**src/rtl/adc_wb_reader.sv**
```systemverilog
// Wishbone classic initiator for the VCO-ADC register slave: writes one config
// word, polls status and streams samples into a first-word-fall-through FIFO.
module adc_wb_reader #(
    parameter logic [31:0] BASE_ADDR  = 32'h3000_0000,
    parameter logic [7:0]  CFG_OFS    = 8'h00,
    parameter logic [7:0]  STAT_OFS   = 8'h04,
    parameter logic [7:0]  DATA_OFS   = 8'h08,
    parameter int          FIFO_DEPTH = 8,
    parameter int          TIMEOUT    = 255
) (
    input  logic                          wb_clk_i,
    input  logic                          wb_rst_ni,
    input  logic                          start_i,
    input  logic [31:0]                   cfg_word_i,
    input  logic [15:0]                   n_samples_i,
    output logic                          busy_o,
    output logic                          done_o,
    output logic                          timeout_o,
    output logic                          overflow_o,
    output logic                          wbm_cyc_o,
    output logic                          wbm_stb_o,
    output logic                          wbm_we_o,
    output logic [3:0]                    wbm_sel_o,
    output logic [31:0]                   wbm_adr_o,
    output logic [31:0]                   wbm_dat_o,
    input  logic [31:0]                   wbm_dat_i,
    input  logic                          wbm_ack_i,
    input  logic                          fifo_rd_i,
    output logic [31:0]                   fifo_dat_o,
    output logic                          fifo_empty_o,
    output logic                          fifo_full_o,
    output logic [$clog2(FIFO_DEPTH):0]   fifo_level_o
);
    localparam int AW = $clog2(FIFO_DEPTH);
    localparam int TW = $clog2(TIMEOUT + 1);
    localparam logic [31:0] CFG_ADR  = BASE_ADDR + {24'h00_0000, CFG_OFS};
    localparam logic [31:0] STAT_ADR = BASE_ADDR + {24'h00_0000, STAT_OFS};
    localparam logic [31:0] DATA_ADR = BASE_ADDR + {24'h00_0000, DATA_OFS};

    typedef enum logic [2:0] {
        S_IDLE     = 3'd0,
        S_WR_CFG   = 3'd1,
        S_POLL     = 3'd2,
        S_POLL_GAP = 3'd3,
        S_RD_DATA  = 3'd4,
        S_DONE     = 3'd5,
        S_ERR      = 3'd6
    } state_t;

    state_t          state_r;
    logic [15:0]     n_r;
    logic [15:0]     cnt_r;
    logic [TW-1:0]   to_cnt_r;
    logic            gap_r;
    logic            cyc_r;
    logic            we_r;
    logic [3:0]      sel_r;
    logic [31:0]     adr_r;
    logic [31:0]     dat_r;
    logic            busy_r;
    logic            done_r;
    logic            timeout_r;
    logic            overflow_r;

    logic [31:0]     mem [FIFO_DEPTH];
    logic [AW-1:0]   wr_ptr_r;
    logic [AW-1:0]   rd_ptr_r;
    logic [AW:0]     level_r;

    logic            push_s;
    logic            pop_s;
    logic            full_s;
    logic            wr_en_s;
    logic            drop_s;

    // A full FIFO still accepts a push when a pop retires the head in the same cycle.
    assign push_s  = (state_r == S_RD_DATA) && cyc_r && wbm_ack_i;
    assign pop_s   = fifo_rd_i && (level_r != '0);
    assign full_s  = (level_r == (AW+1)'(FIFO_DEPTH));
    assign wr_en_s = push_s && (!full_s || pop_s);
    assign drop_s  = push_s && full_s && !pop_s;

    // Bus sequencer: one bus cycle per state, separated by at least one idle cycle.
    always_ff @(posedge wb_clk_i or negedge wb_rst_ni) begin
        if (!wb_rst_ni) begin
            state_r    <= S_IDLE;
            n_r        <= 16'd0;
            cnt_r      <= 16'd0;
            to_cnt_r   <= '0;
            gap_r      <= 1'b0;
            cyc_r      <= 1'b0;
            we_r       <= 1'b0;
            sel_r      <= 4'h0;
            adr_r      <= 32'h0000_0000;
            dat_r      <= 32'h0000_0000;
            busy_r     <= 1'b0;
            done_r     <= 1'b0;
            timeout_r  <= 1'b0;
            overflow_r <= 1'b0;
        end else begin
            done_r <= 1'b0;
            if (drop_s) begin
                overflow_r <= 1'b1;
            end
            case (state_r)
                S_IDLE: begin
                    if (start_i) begin
                        n_r        <= n_samples_i;
                        cnt_r      <= 16'd0;
                        timeout_r  <= 1'b0;
                        overflow_r <= 1'b0;
                        busy_r     <= 1'b1;
                        cyc_r      <= 1'b1;
                        we_r       <= 1'b1;
                        sel_r      <= 4'hF;
                        adr_r      <= CFG_ADR;
                        dat_r      <= cfg_word_i;
                        to_cnt_r   <= '0;
                        state_r    <= S_WR_CFG;
                    end
                end
                S_WR_CFG, S_POLL, S_RD_DATA: begin
                    if (!cyc_r) begin
                        cyc_r    <= 1'b1;
                        we_r     <= 1'b0;
                        sel_r    <= 4'hF;
                        adr_r    <= (state_r == S_POLL) ? STAT_ADR : DATA_ADR;
                        to_cnt_r <= '0;
                    end else if (wbm_ack_i) begin
                        cyc_r <= 1'b0;
                        we_r  <= 1'b0;
                        sel_r <= 4'h0;
                        dat_r <= 32'h0000_0000;
                        if (state_r == S_WR_CFG) begin
                            if (n_r == 16'd0) begin
                                done_r  <= 1'b1;
                                busy_r  <= 1'b0;
                                state_r <= S_DONE;
                            end else begin
                                state_r <= S_POLL;
                            end
                        end else if (state_r == S_POLL) begin
                            if (wbm_dat_i[0]) begin
                                state_r <= S_RD_DATA;
                            end else begin
                                gap_r   <= 1'b0;
                                state_r <= S_POLL_GAP;
                            end
                        end else begin
                            cnt_r <= cnt_r + 16'd1;
                            if ((cnt_r + 16'd1) == n_r) begin
                                done_r  <= 1'b1;
                                busy_r  <= 1'b0;
                                state_r <= S_DONE;
                            end else begin
                                state_r <= S_POLL;
                            end
                        end
                    end else if (to_cnt_r == TW'(TIMEOUT - 1)) begin
                        cyc_r     <= 1'b0;
                        we_r      <= 1'b0;
                        sel_r     <= 4'h0;
                        dat_r     <= 32'h0000_0000;
                        timeout_r <= 1'b1;
                        busy_r    <= 1'b0;
                        state_r   <= S_ERR;
                    end else begin
                        to_cnt_r <= to_cnt_r + TW'(1);
                    end
                end
                S_POLL_GAP: begin
                    if (gap_r) begin
                        state_r <= S_POLL;
                    end else begin
                        gap_r <= 1'b1;
                    end
                end
                S_DONE:  state_r <= S_IDLE;
                S_ERR:   state_r <= S_IDLE;
                default: state_r <= S_IDLE;
            endcase
        end
    end

    // FIFO pointers and occupancy.
    always_ff @(posedge wb_clk_i or negedge wb_rst_ni) begin
        if (!wb_rst_ni) begin
            wr_ptr_r <= '0;
            rd_ptr_r <= '0;
            level_r  <= '0;
        end else begin
            if (wr_en_s) begin
                wr_ptr_r <= wr_ptr_r + AW'(1);
            end
            if (pop_s) begin
                rd_ptr_r <= rd_ptr_r + AW'(1);
            end
            case ({wr_en_s, pop_s})
                2'b10:   level_r <= level_r + (AW+1)'(1);
                2'b01:   level_r <= level_r - (AW+1)'(1);
                default: level_r <= level_r;
            endcase
        end
    end

    // FIFO storage.
    always_ff @(posedge wb_clk_i) begin
        if (wr_en_s) begin
            mem[wr_ptr_r] <= wbm_dat_i;
        end
    end

    assign busy_o       = busy_r;
    assign done_o       = done_r;
    assign timeout_o    = timeout_r;
    assign overflow_o   = overflow_r;
    assign wbm_cyc_o    = cyc_r;
    assign wbm_stb_o    = cyc_r;
    assign wbm_we_o     = we_r;
    assign wbm_sel_o    = sel_r;
    assign wbm_adr_o    = adr_r;
    assign wbm_dat_o    = dat_r;
    assign fifo_dat_o   = mem[rd_ptr_r];
    assign fifo_empty_o = (level_r == '0);
    assign fifo_full_o  = full_s;
    assign fifo_level_o = level_r;

endmodule
```
**config.mk**
```make
export PLATFORM = ihp-sg13g2
export DESIGN_NAME = adc_wb_reader
export DESIGN_NICKNAME = d
export VERILOG_FILES = /design/src/rtl/adc_wb_reader.sv
export SDC_FILE = /design/constraint.sdc
export NUM_CORES = 1
export LEC_CHECK = 0
export ABC_AREA = 1
export BUFFER_PORTS_ARGS = -buffer_cell sg13g2_buf_2
export CORE_MARGIN = 35
export CORE_UTILIZATION = 45
export CTS_CLUSTER_SIZE = 8
export DETAILED_ROUTE_END_ITERATION = 7
export PLACE_DENSITY = 0.66
export SYNTH_ARGS = -nofsm -noshare
export SYNTH_HDL_FRONTEND = slang
export SYNTH_SLANG_ARGS = --single-unit
```
**constraint.sdc**
```tcl
create_clock -name wb_clk_i -period 2.4 [get_ports wb_clk_i]
set_input_delay 0.12 -clock wb_clk_i [delete_from_list [all_inputs] [get_ports wb_clk_i]]
set_output_delay 0.12 -clock wb_clk_i [all_outputs]
set_load 0.005 [all_outputs]
```
# ---- After elaboration in Yosys (flattened, before gate mapping)
# Memories as Yosys holds them, arrays and structs flattened.
# Index checks and enable logic that the tools add are counted.
dict set report word_totals {
  reg_bits 128
  ram_bits 256
  out_inout_bits 113
  word_cells 155
  n_memories 1
}
# name depth word_bits rd rd_ports_with_merged_regs wr line_no
set memory_table {}
lappend memory_table {mem 8 32 1 0 1 65} ;# logic [31:0] mem [FIFO_DEPTH];
dict set report classes {
  add_sub_neg 6
  eq_ne 27
  n_mux 76
  n_reduce_logical 28
}
# cell n
set ops {}
lappend ops {{2-to-1 mux 32 bit} 6}
lappend ops {{case mux 32 bit (2 select lines)} 2}
lappend ops {{2-to-1 mux 16 bit} 5}
lappend ops {{2-to-1 mux 1 bit} 34}
lappend ops {{2-to-1 mux 8 bit} 4}
lappend ops {{case mux 16 bit (2 select lines)} 1}
lappend ops {{2-to-1 mux 3 bit} 10}
lappend ops {{!= test 2 bit (second input constant)} 11}
lappend ops {{2-to-1 mux 4 bit} 5}
lappend ops {{adder 16 x 1 -> 16 bit (second input constant)} 1}
lappend ops {{equality test 16 bit} 1}
lappend ops {{logical NOT 16 bit} 1}
lappend ops {{!= test 4 bit (second input constant)} 4}
lappend ops {{case mux 4 bit (2 select lines)} 2}
lappend ops {{case mux 8 bit (2 select lines)} 1}
lappend ops {{AND reduction 4 bit} 3}
lappend ops {{AND reduction 6 bit} 2}
lappend ops {{case mux 1 bit (2 select lines)} 5}
lappend ops {{!= test 3 bit (second input constant)} 3}
lappend ops {{case mux 3 bit (3 select lines)} 1}
lappend ops {{adder 8 x 1 -> 8 bit (second input constant)} 1}
lappend ops {{equality test 8 bit (second input constant)} 1}
lappend ops {{AND reduction 7 bit} 1}
lappend ops {{adder 3 x 1 -> 3 bit (second input constant)} 2}
lappend ops {{19 further kinds} 30}

# ---- Depth between registers and ports, before layout
dict set report logic_depth {
  ltp_word 8
  ltp_mapped 22
}

# ---- Least setup slack after synthesis
# No wires, ideal clock.
dict set report synth_path {
  kind {register -> register}
  start {reg cnt_r[0]}
  end {reg state_r[0]}
  arrival_ps 1671
  required_ps 2279
  path_slack_ps 608
  path_stages_with_launch 17
  n_path_buf 1
  cell_sequence {dfrbpq_1 > nand2_2 > nor3_2 > nand4_1 > nor3_2 > nand3_1 > nor3_2 > nand3_1 > buf_4 > xor2_1 > nand2b_1 > nand2_1 > nor2b_2 > nand3_1 > nand3_1 > nand2_2 > a21oi_2}
}
dict set report synth_between {
  elab_chain_len 8
}
# item line_no
set synth_lines {}
lappend synth_lines {{start: declaration} 52} ;# logic [15:0] cnt_r;
lappend synth_lines {{start signal: assignment} 150} ;# cnt_r <= cnt_r + 16'd1;
lappend synth_lines {{adder 16 x 1 -> 16 bit} 151} ;# if ((cnt_r + 16'd1) == n_r) begin
lappend synth_lines {{equality test 16 bit} 151}
lappend synth_lines {{2-to-1 mux 3 bit} 151}
lappend synth_lines {{2-to-1 mux 3 bit} 142} ;# end else if (state_r == S_POLL) begin
lappend synth_lines {{2-to-1 mux 3 bit} 134} ;# if (state_r == S_WR_CFG) begin
lappend synth_lines {{2-to-1 mux 3 bit} 129} ;# end else if (wbm_ack_i) begin
lappend synth_lines {{2-to-1 mux 3 bit} 123} ;# if (!cyc_r) begin
lappend synth_lines {{case mux 3 bit (3 select lines)} 105} ;# case (state_r)
lappend synth_lines {{end signal: assignment} 138} ;# state_r <= S_DONE;
lappend synth_lines {{end signal: assignment} 140} ;# state_r <= S_POLL;
lappend synth_lines {{end signal: assignment} 144} ;# state_r <= S_RD_DATA;
lappend synth_lines {{end: declaration} 50} ;# state_t state_r;
# Every way passes these cells. The select of a mux whose other input is x is not followed.
# A chain may end at the register's enable or synchronous reset.

# ---- Worst setup path in the final report
dict set report layout_path {
  start {reg state_r[0]}
  end {mem mem[2][28]}
}
dict set report layout_between {
  elab_chain_len 6
}
# item line_no
set layout_lines {}
lappend layout_lines {{start signal: assignment} 86} ;# state_r <= S_IDLE;
lappend layout_lines {{start signal: assignment} 119} ;# state_r <= S_WR_CFG;
lappend layout_lines {{start signal: assignment} 138}
lappend layout_lines {{equality test 3 bit} 77} ;# assign push_s = (state_r == S_RD_DATA) && cyc_r && wbm_ack_i;
lappend layout_lines {{logical AND 1 bit (2 in a row)} 77}
lappend layout_lines {{logical AND 1 bit} 80} ;# assign wr_en_s = push_s && (!full_s || pop_s);
lappend layout_lines {{2-to-1 mux 1 bit} 208} ;# if (wr_en_s) begin
lappend layout_lines {{2-to-1 mux 1 bit (implied by the code)} 209} ;# mem[wr_ptr_r] <= wbm_dat_i;
lappend layout_lines {{end: declaration} 65}
# Every way passes these cells.

==> results.cfg <==
[run_status]
status = finished, final reports clean

[floorplan]
rows = 67
coreArea_um2 = 64920
die-area_um2 = 106800
die_y_um = 326.8
start_util_pct = 45.71
num_io_pins = 198
tap_cells = 0
dieWidth_um = 326.8

[worst_setup_path]
crit_fanout = 8
r2r_setup_slack_ns = 0.26
cp.required_ns = 2.59
cp_data_arrival_time_ns = 2.34
crit_type = flip-flop to flip-flop
critPathLaunchType = flip-flop
worstSetupEndpointType = flip-flop

[pwr]
netSwitchingFraction_pct = 26.34
power_density_nw_per_um2 = 563.3
peakVddDrop_mv = 20.16
p_int_w = 0.01546
pwr-share-comb_pct = 25.1
p_seq_share_pct = 51.8
p_clk_share_pct = 23.1
p_leak_nw = 1950
p_switching_w = 0.005531

[logic_synthesis]
ys_ff_latch = 352
yosysUniqueCellTypes = 30
yosysSeqAreaShare_pct = 58.12
syn_inst = 1859
synth_area_per_cell_um2 = 15.96
synth_warnings = 1
synth_area_um2 = 29670

[cells_and_area]
fin_util_pct = 57.41
drive_gt1_share_pct = 10.44
multi_input_comb_area_um2 = 10170
final_net_count = 2565
area_growth_pct = 25.60
fin_cells = 2482
diodes = 0
fill_cells = 3459
final_area_um2 = 37270
regArea_um2 = 17240

[cts]
cts_resized = 0
cts-root-buf = buf_8
clk_pin_slew_ns = 0.03
cts_tree = built
cts.path.max_buffers = 3
cts.sinks = 352
numCtsBuffers = 53
clk_latency_ns = 0.33
h-tree-depth = 3

[timing]
grt_setup_unrepaired = false
min_period_ns = 2.145
setup_violations = 0
fin_skew_ns = 0.01260
fanout_violations = 0
slew_viol_final = 0
fin_setup_tns_ns = 0
fmax_mhz = 466.2
finalCritPeriodShare_pct = 89.37
worstMarginPinSlew_ns = 0.4443
slew_headroom_pct = 82.28
hold_violations = 0

[place]
place_area_um2 = 33540
numPortBuffers = 169
gp_congestion = 0.5169
dp_hpwl_um = 49800
place_inst = 2343

[min_path]
hp-class = input pin to flip-flop

[grt]
grt_usage_pct = 7.648
grt_pass1_vias = 14510
grt_max_degree = 9
grt-ovfl-total = 0
grt_antenna_before_repair = 0
grt_pass1_wl_um = 98180

[route]
drt_iter0_drc = 691
vias = 13900
wirelength_um = 64130
drc = 0
drt_pass1_iterations = 4
viasPerCell = 5.600
ant_nets = 0
wl_per_cell_um = 25.84

[job]
drv_cap = 0
[state kept, by name, indices dropped and copies added, names as in the netlist]
| name | flops |
|---|---|
| busy_o | 1 |
| cnt_r | 16 |
| done_o | 1 |
| fifo_level_o | 4 |
| gap_r | 1 |
| mem | 256 |
| n_r | 16 |
| overflow_o | 1 |
| rd_ptr_r | 3 |
| state_r | 3 |
| timeout_o | 1 |
| to_cnt_r | 8 |
| wbm_adr_o | 3 |
| wbm_cyc_o | 1 |
| wbm_dat_o | 32 |
| wbm_sel_o | 1 |
| wbm_we_o | 1 |
| wr_ptr_r | 3 |
[layout make-up]
type	instances	area share, %
Clock buffer	57	6.412
Inverter	208	3.043
Multi-Input combinational cell	1146	27.28
Sequential cell	352	46.27
Tie cell	284	5.531
Timing Repair Buffer	435	11.47
[through the flow]
step / total power, W / setup slack (ns) / hold slack (ns)
5_1_grt: 0.02208 / 0.03814 / 0.01626
4_1_cts: 0.02110 / 0.2463 / 0.005577
3_3_place_gp: 0.01599 / 0.3468 / 0.2707
2_1_floorplan: 0.01391 / 0.6083 / 0.2170
3_5_place_dp: 0.01614 / 0.2469 / 0.2750
6_report: 0.02099 / 0.2551 / 0.03222
[synth_stat cells]
library cell,count,area [µm²]
tiehi,1,7.258
buf_2,1,9.072
a221oi_1,51,740.3
and2_1,2,18.14
a21oi_2,1,14.52
xor2_1,5,72.58
nand2_2,8,87.09
nand2_1,286,2076
nand2b_1,8,72.58
o21ai_1,284,2576
nor2b_1,9,81.65
nor4_1,5,54.43
nand4_1,7,76.20
mux2_1,6,108.9
tielo,1,7.258
inv_1,207,1127
buf_1,148,1074
nor2b_2,1,12.70
nor2_1,169,1227
xnor2_1,15,217.7
nor3_2,3,48.99
nand3_1,57,517.1
nor3_1,12,108.9
a21oi_1,176,1597
a21o_1,5,63.50
nand3b_1,2,25.40
buf_4,2,29.03
a22oi_1,34,368.9
dfrbpq_1,352,17240
inv_2,1,7.258
[metal layers]
| metal | global-route usage [%] | routed length (µm) |
|---|---|---|
| Metal5 | 0 | 2 |
| Metal4 | 0.1842 | 1482 |
| Metal3 | 12.69 | 28830 |
| Metal2 | 18.24 | 33820 |
[critical path, stage by stage, from the launching register on]
cell,delay [ns]
dfrbpq_1,0.21
nor2_1,0.14
nand2_1,0.10
nor2_1,0.15
nand2_1,0.21
inv_1,0.14
nand2_1,0.16
nor3_1,0.26
buf_8,0.16
buf_1,0.14
buf_1,0.21
nor2_1,0.07
a21oi_1,0.07
[path summary, 6_finish.rpt]
kind / to / from / cells past startpoint
min: mem[2][11] / wbm_dat_i[11] / 3
max: mem[2][28] / state_r[0] / 12
min in group asynchronous: n_r[3] / wb_rst_ni / 2
max in group asynchronous: wbm_dat_o[24] / wb_rst_ni / 5
max reg2reg: mem[2][28] / state_r[0] / 12
min reg2reg: wr_ptr_r[0] / wr_ptr_r[0] / 1
[power groups by stage]
stage	Sequential, W	Combinational, W	Clock [W]
after floorplan	0.0107	0.00317	0
after detailed placement	0.0109	0.00521	0
after global routing	0.0110	0.00599	0.00510
final	0.0109	0.00528	0.00485
after global placement	0.0109	0.00510	0
after CTS	0.0109	0.00532	0.00491
[what timing repair did]
action,in CTS,in global routing
hold buffers,80,1
setup buffers,0,1
endpoints found under the hold margin,119,1
endpoints found under the setup margin,0,1
[cell usage in the layout (no fill, tap or decap)]
| master | Yosys | layout |
|---|---|---|
| nor3_1 | 12 | 12 |
| xnor2_1 | 15 | 15 |
| tiehi | 1 | 256 |
| mux2_1 | 6 | 6 |
| a221oi_1 | 51 | 51 |
| xor2_1 | 5 | 5 |
| a22oi_1 | 34 | 34 |
| nand2b_1 | 8 | 8 |
| inv_2 | 1 | 1 |
| o21ai_1 | 284 | 284 |
| buf_4 | 2 | 2 |
| nand2_2 | 8 | 8 |
| inv_1 | 207 | 207 |
| buf_16 | 0 | 48 |
| nor2b_2 | 1 | 1 |
| nor4_1 | 5 | 5 |
| dlygate4sd3_1 | 0 | 81 |
| nand3b_1 | 2 | 2 |
| buf_2 | 1 | 184 |
| and2_1 | 2 | 2 |
| dfrbpq_1 | 352 | 352 |
| a21oi_2 | 1 | 1 |
| buf_1 | 148 | 166 |
| nand4_1 | 7 | 7 |
| tielo | 1 | 28 |
| buf_8 | 0 | 11 |
| a21o_1 | 5 | 5 |
| nand2_1 | 286 | 286 |
| nor2b_1 | 9 | 9 |
| nand3_1 | 57 | 57 |
| nor2_1 | 169 | 169 |
| a21oi_1 | 176 | 176 |
| nor3_2 | 3 | 3 |
[logic make-up after synthesis]
family          count (synthesis)  share of synthesized area [%]
compound gates                551                          18.07
flops                         352                          58.12
mux                             6                         0.3669
simple gates                  569                          14.85
other cells                     2                        0.04892
buf+inv                       359                          7.571
xor+xnor                       20                         0.9785
No activity file was read; power rests on OpenSTA's default activity.
